File: src/rtl/game_screen_ctrl.sv
// Game screen sequencer: idle / play / game-over / victory / restart, with frame-aligned overlays.
// Optional overlay blinking is enabled by defining GAME_SCREEN_BLINK_EN.
module game_screen_ctrl #(
    parameter int HOLD_FRAMES  = 120,
    parameter int BLINK_FRAMES = 30
) (
    input  logic pclk,
    input  logic rst,
    input  logic vsync_in,
    input  logic start_btn,
    input  logic collision,
    input  logic win,
    output logic game_run,
    output logic game_over,
    output logic victory,
    output logic snake_rst,
    output logic hold_done
);

    typedef enum logic [2:0] {
        IDLE    = 3'd0,
        PLAY    = 3'd1,
        OVER    = 3'd2,
        WIN     = 3'd3,
        RESTART = 3'd4
    } state_t;

    localparam logic [7:0] HOLD_MAX = 8'(HOLD_FRAMES);

    if (HOLD_FRAMES < 1 || HOLD_FRAMES > 255) begin : g_bad_hold
        $error("HOLD_FRAMES out of range 1..255");
    end
    if (BLINK_FRAMES < 1 || BLINK_FRAMES > 255) begin : g_bad_blink
        $error("BLINK_FRAMES out of range 1..255");
    end

    state_t     state_reg;
    logic [7:0] frame_cnt_reg;
    logic       vsync_reg;
    logic       frame_tick;
    logic       in_end;
    logic       blink_phase;

    always_ff @(posedge pclk or posedge rst) begin
        if (rst) begin
            vsync_reg <= 1'b0;
        end else begin
            vsync_reg <= vsync_in;
        end
    end

    assign frame_tick = vsync_in & ~vsync_reg;
    assign in_end     = (state_reg == OVER) || (state_reg == WIN);

    // Restart out of an end screen takes priority over counting a coincident frame tick.
    always_ff @(posedge pclk or posedge rst) begin
        if (rst) begin
            state_reg     <= IDLE;
            frame_cnt_reg <= 8'd0;
            game_run      <= 1'b0;
            snake_rst     <= 1'b0;
            hold_done     <= 1'b0;
        end else begin
            snake_rst <= 1'b0;
            case (state_reg)
                IDLE: begin
                    if (start_btn) begin
                        state_reg <= RESTART;
                        snake_rst <= 1'b1;
                    end
                end
                PLAY: begin
                    if (collision || win) begin
                        state_reg     <= collision ? OVER : WIN;
                        game_run      <= 1'b0;
                        frame_cnt_reg <= 8'd0;
                        hold_done     <= 1'b0;
                    end
                end
                OVER, WIN: begin
                    if (hold_done && start_btn) begin
                        state_reg <= RESTART;
                        snake_rst <= 1'b1;
                        hold_done <= 1'b0;
                    end else if (frame_tick && frame_cnt_reg != HOLD_MAX) begin
                        frame_cnt_reg <= frame_cnt_reg + 8'd1;
                        hold_done     <= (frame_cnt_reg + 8'd1 == HOLD_MAX);
                    end
                end
                RESTART: begin
                    state_reg <= PLAY;
                    game_run  <= 1'b1;
                end
                default: begin
                    state_reg <= IDLE;
                    game_run  <= 1'b0;
                end
            endcase
        end
    end

`ifdef GAME_SCREEN_BLINK_EN
    localparam logic [7:0] BLINK_LAST = 8'(BLINK_FRAMES - 1);

    logic [7:0] blink_cnt_reg;
    logic       blink_phase_reg;

    // Phase restarts high on every entry into an end screen.
    always_ff @(posedge pclk or posedge rst) begin
        if (rst) begin
            blink_cnt_reg   <= 8'd0;
            blink_phase_reg <= 1'b0;
        end else if (state_reg == PLAY && (collision || win)) begin
            blink_cnt_reg   <= 8'd0;
            blink_phase_reg <= 1'b1;
        end else if (in_end && frame_tick) begin
            if (blink_cnt_reg == BLINK_LAST) begin
                blink_cnt_reg   <= 8'd0;
                blink_phase_reg <= ~blink_phase_reg;
            end else begin
                blink_cnt_reg <= blink_cnt_reg + 8'd1;
            end
        end
    end

    assign blink_phase = blink_phase_reg;
`else
    assign blink_phase = 1'b1;
`endif

    // Overlays only move on frame boundaries; the two states are exclusive so the outputs are too.
    always_ff @(posedge pclk or posedge rst) begin
        if (rst) begin
            game_over <= 1'b0;
            victory   <= 1'b0;
        end else if (frame_tick) begin
            game_over <= (state_reg == OVER) && blink_phase && in_end;
            victory   <= (state_reg == WIN) && blink_phase && in_end;
        end
    end

endmodule

File: config.mk
export PLATFORM = asap7
export DESIGN_NAME = game_screen_ctrl
export DESIGN_NICKNAME = d
export VERILOG_FILES = /design/src/rtl/game_screen_ctrl.sv
export SDC_FILE = /design/constraint.sdc
export NUM_CORES = 1
export LEC_CHECK = 0
export ABC_AREA = 1
export BUFFER_PORTS_ARGS = -buffer_cell BUFx2_ASAP7_75t_R
export CORE_MARGIN = 1.2
export CORE_UTILIZATION = 45
export CORNER = TC
export DETAILED_ROUTE_END_ITERATION = 12
export HOLD_SLACK_MARGIN = 3.0
export PLACE_DENSITY = 0.63
export SLEW_MARGIN = 20
export SYNTH_ARGS = -nofsm -noshare
export SYNTH_HDL_FRONTEND = slang
export SYNTH_SLANG_ARGS = --single-unit
File: constraint.sdc
# times in ps, capacitances in fF
create_clock -name pclk -period 320 [get_ports pclk]
set_clock_uncertainty 5 [all_clocks]
set_input_delay 64 -clock pclk [delete_from_list [all_inputs] [get_ports pclk]]
set_output_delay 64 -clock pclk [all_outputs]
set_load 2 [all_outputs]
==> results of run 1 <==
[per-stage QoR]
stage               std cells  total power (uW)  instance area, sq um
floorplan                 136             222.8                 16.66
global placement          193             241.4                 18.88
detailed placement        193             242.4                 18.88
CTS                       197             273.9                 19.17
global route              197             285.7                 19.17
finish                    197             270.8                 19.17
[kinds of logic after synthesis]
family	Yosys count	synth area share (%)
buf+inv	23	8.219
other cells	1	0.2740
simple gates	45	27.85
xor+xnor	1	1.005
compound gates	33	22.28
flops	17	40.37
[power by group through the flow]
| stage | Clock, uW | Sequential [uW] | Combinational [uW] |
|---|---|---|---|
| 2_1_floorplan | 0 | 91.0 | 132 |
| 3_3_place_gp | 0 | 88.7 | 153 |
| 3_5_place_dp | 0 | 88.7 | 154 |
| 4_1_cts | 32.7 | 87.1 | 154 |
| 5_1_grt | 34.8 | 88.6 | 162 |
| 6_report | 31.7 | 86.9 | 152 |
[per-layer routing]
metal,up-vias,share of wire (%)
M1,433,-
M2,556,41
M3,30,50
M4,7,5.4
M5,0,2.5
M6,0,0
M7,-,0
[cells in the mapped netlist, drive strengths merged]
cell type / n / area share [%]
INV: 22 / 6.6
DFFASRHQN: 17 / 40
NAND2: 17 / 11
OAI21: 15 / 11
AO21: 11 / 6.0
NOR2: 10 / 5.8
AND2: 8 / 4.4
AND3: 5 / 2.7
AOI21: 5 / 3.7
NAND3: 3 / 3.0
AO22: 2 / 1.6
OR3: 2 / 1.1
BUF: 1 / 1.6
TIEHI: 1 / 0.27
XOR2: 1 / 1.0
[cell type report]
type / count / area share (%)
well taps: 42 / 6.388
flip-flops and latches: 17 / 33.61
multi-input cells: 79 / 42.59
clock buffers: 4 / 1.521
tie cells: 17 / 3.878
inverters: 22 / 5.475
repair buffers: 16 / 6.540
[worst paths after layout]
check | slack, ps | from | end | cells after the start
max reg2reg | 25 | state_reg[2]$_DFFE_PP0P_ | frame_cnt_reg[2]$_DFFE_PP0P_ | 7
max in group asynchronous | 239 | rst | frame_cnt_reg[6]$_DFFE_PP0P_ | 2
min | 13 | vsync_in | vsync_reg$_DFF_PP0_ | 1
min reg2reg | 62 | game_run$_DFFE_PP0P_ | game_run$_DFFE_PP0P_ | 2
min in group asynchronous | 43 | rst | game_over$_DFFE_PP0P_ | 2
max | 25 | state_reg[2]$_DFFE_PP0P_ | frame_cnt_reg[2]$_DFFE_PP0P_ | 7
==> results.yml, run 1 <==
clocking:
  cts_max_path_buffers: 2
  clkSinkCount: 17
  clk_root_buffer_cell: "BUFx2"
  post_cts_resized: 0
  cts_max_level: 1
  post-cts-setup-buffer-count: 0
  cts_buffers: 3
  cts_tree: "done"
  clk_latency_ps: 44
  clk_pin_slew_ps: 29
  ctsHoldBuffers: 0
place:
  dp_slack_ps: 24.00
  gp_congestion: 0.4871
  portBuffers: 10
  dp_hpwl_um: 204
sta:
  fin_crit_ps: 295.2
  whs_ps: 13.35
  rsz0062_at_grt: "false"
  setup_viol: 0
  tightest_slew_ps: 139.5
  max-slew-margin-rel_pct: 56.41
  slew_viol_final: 0
  hold_viol_final: 0
  finalWorstSetupSlack_ps: 24.85
  fin_crit_sh_pct: 92.23
  fmax_mhz: 3388
  finalSetupTns_ps: 0
route:
  drtPass1Iterations: 4
  wl_m4_um: 13
  routedLengthm2_um: 98
  wl_um: 240
  wire_per_inst_um: 1.218
  vias: 1026
  initialDrtViolationCount: 13
  via_per_inst: 5.208
  wl_m3_um: 120
  ant_nets: 0
  drc: 0
final_layout:
  syn_to_final_growth_pct: 20.09
  final_cell_mix: "INVx1 (19), DFFASRHQNx1 (17), TIEHIx1 (17)"
  largest_reg_flops: 8
  postLayoutCoreUtil_pct: 57.45
  drive_above_1_share_pct: 23.87
  antenna_cells: 0
  nNetsFinal: 162
  seq_area_sq_um: 6.444
  final_common_cell: "INVx1"
  fillers: 182
  multiInputGateArea_sq_um: 8.165
setup_path:
  start_kind: "flop"
  worstPathCellList: "INVx4 -> NOR2x2 -> OAI21x1 -> OAI21x1 -> NAND2x2 -> NOR2x1 -> AOI21x1"
  critPathArrivalTime_ps: 316
  worst_path_most_repeated_cell: "OAI21x1"
  critical_path.top_delay_family: "simple AND/OR/NAND/NOR gates"
  crit_type: "flop to flop"
  critical_path_buf_inv_count: 1
  critPathMaxStageDelay_ps: 84
  critPathSlowestCell: "DFFASRHQNx1"
  required_ps: 341
  critPathCaptureType: "flop"
  crit_path_max_fanout: 9
floorplan:
  fp-row-count: 21
  ios: 11
  die_area_sq_um: 69.82
  coreArea_sq_um: 33.37
  start_util_pct: 47.84
  die_w_um: 8.356
  die_y_um: 8.356
power:
  powerDensity_nw_per_um2: 14130
  p_comb_share_pct: 56.2
  sw_frac_of_total_pct: 46.36
  pwr-share-seq_pct: 32.1
  p_switching_uw: 125.6
  peakVddDrop_mv: 9.280
  p_clk_share_pct: 11.7
  p_leak_uw: 0.01302
  intPower_uw: 145.3
global_route:
  grt_max_degree: 18
  use_m2_pct: 11.58
  top_usage_layer: "M2"
  m3_usage_pct: 9.603
  grt_overflow: 0
  gr-usage-m4_pct: 1.200
  grt_pass1_wl_um: 428
  grt_pass1_vias: 989
  grtUsageTotal_pct: 4.921
synthesis:
  syn_area_per_cell_sq_um: 0.1330
  synth_seq_cells: 17
  syn_area_sq_um: 15.97
  yosysSeqAreaShare_pct: 40.37
  synthCells: 120
  ys_types: 20
  yosysWarningCount: 1
run:
  maxCapViolations: 0
run_status:
  status: "finished clean"
worst_hold_path:
  hold_class: "primary input to flop"
Power figures use the tool's default switching activity.
==> inputs of run 2 (changes only) <==
SKIP_CTS_REPAIR_TIMING = 1   (was unset)
clock period = 330 ps   (was 320 ps; I/O delays follow)
==> results.yml, run 2 (synthesis results as in run 1) <==
place:
  portBuffers: 10
  dp_hpwl_um: 213.7
  gp_congestion: 0.4541
  dp_cells: 193
clocking:
  clk_root_buffer_cell: "BUFx2"
  clkSinkCount: 17
  clk_latency_ps: 44
  cts_tree: "done"
  cts_buffers: 3
  cts_max_level: 1
  clk_pin_slew_ps: 29
  cts_max_path_buffers: 2
sta:
  max-slew-margin-rel_pct: 55.97
  rsz0062_at_grt: "false"
  setup_viol: 0
  slew_viol_final: 0
  fmax_mhz: 3288
  hold_viol_final: 0
  finalSetupTns_ps: 0
  fin_crit_ps: 304.2
  fin_crit_sh_pct: 92.18
  tightest_slew_ps: 140.9
setup_path:
  critPathArrivalTime_ps: 325
  required_ps: 350
  crit_type: "flop to flop"
  start_kind: "flop"
  critPathCaptureType: "flop"
  crit_path_max_fanout: 12
run_status:
  status: "finished clean"
worst_hold_path:
  hold_class: "primary input to flop"
power:
  sw_frac_of_total_pct: 46.67
  p_comb_share_pct: 56.4
  power_uw: 264.1
  p_switching_uw: 123.2
  p_clk_share_pct: 11.7
  p_leak_uw: 0.01302
  pwr-share-seq_pct: 31.9
  powerDensity_nw_per_um2: 13770
  intPower_uw: 140.8
  peakVddDrop_mv: 9.144
final_layout:
  syn_to_final_growth_pct: 20.09
  largest_reg_flops: 8
  final_cell_mix: "INVx1 (19), DFFASRHQNx1 (17), TIEHIx1 (17)"
  fin_cells: 197
  drive_above_1_share_pct: 23.87
  final_common_cell: "INVx1"
  antenna_cells: 0
  postLayoutCoreUtil_pct: 57.45
  nNetsFinal: 162
route:
  wire_per_inst_um: 1.315
  routedLengthm2_um: 100
  drtPass1Iterations: 2
  drc: 0
  vias: 1091
  wl_m3_um: 135
  wl_m4_um: 14
  initialDrtViolationCount: 21
  ant_nets: 0
  wl_um: 259
  via_per_inst: 5.538
global_route:
  grt_max_degree: 18
  grt_overflow: 0
  grt_pass1_wl_um: 453
  grt_pass1_vias: 1071
  grtUsageTotal_pct: 5.088
floorplan:
  coreArea_sq_um: 33.37
  die_area_sq_um: 69.82
  start_util_pct: 47.84
  ios: 11
  die_y_um: 8.356
  die_w_um: 8.356
  fp-row-count: 21
run:
  maxCapViolations: 0
## run 2: cell counts in the layout (fill, tap and decap cells not counted)
No cell type changed its count.
## run 2: cell type report
| class | count | area, sq um |
|---|---|---|
| clock buffers | 4 | 0.2916 |
| fillers | 192 | 14.20 |
| inverters | 22 | 1.050 |
| multi-input cells | 79 | 8.165 |
| flip-flops and latches | 17 | 6.444 |
| well taps | 42 | 1.225 |
| tie cells | 17 | 0.7436 |
| repair buffers | 16 | 1.254 |
## run 2: power by group through the flow
stage	clock [uW]	combinational (uW)	sequential, uW
after CTS	32.0	150	84.4
after global routing	34.4	158	85.6
final	30.8	149	84.3
after detailed placement	0	150	86.0
after global placement	0	148	85.7
after floorplan	0	128	88.2
## run 2: final timing paths
kind | start | end | slack (ps) | depth (start not counted)
setup reg to reg | state_reg[2]$_DFFE_PP0P_ | frame_cnt_reg[2]$_DFFE_PP0P_ | 26 | 7
hold reg to reg | game_run$_DFFE_PP0P_ | game_run$_DFFE_PP0P_ | 62 | 2
max in group asynchronous | rst | hold_done$_DFFE_PP0P_ | 247 | 2
setup / recovery | state_reg[2]$_DFFE_PP0P_ | frame_cnt_reg[2]$_DFFE_PP0P_ | 26 | 7
min in group asynchronous | rst | vsync_reg$_DFF_PP0_ | 46 | 2
hold / removal | vsync_in | vsync_reg$_DFF_PP0_ | 15 | 1
## run 2: stage by stage
stage	instance area, sq um	worst slack (ps)	hold WS [ps]
2_1_floorplan	16.66	66.74	50.62
3_3_place_gp	18.88	34.18	64.04
3_5_place_dp	18.88	28.33	64.23
4_1_cts	19.17	27.70	13.56
5_1_grt	19.17	13.46	10.26
6_report	19.17	25.82	14.58
## run 2: worst max-delay path, cell delays in order, from the launching register on
cell and delay, ps:
DFFASRHQNx1 84, INVx4 20, NOR2x2 24, OAI21x1 23, OAI21x1 32, NAND2x2 52
NOR2x1 24, AOI21x1 15
## run 2: layer usage
metal  vias to the layer above  track usage [%]  part of all wire (%)
M3                          36            11.03                    52
M2                         612            10.59                    39
M1                         433                -                     -
M5                           0            1.493                   3.1
M6                           0                0                     0
M7                           -                0                     0
M4                          10            1.620                   5.4
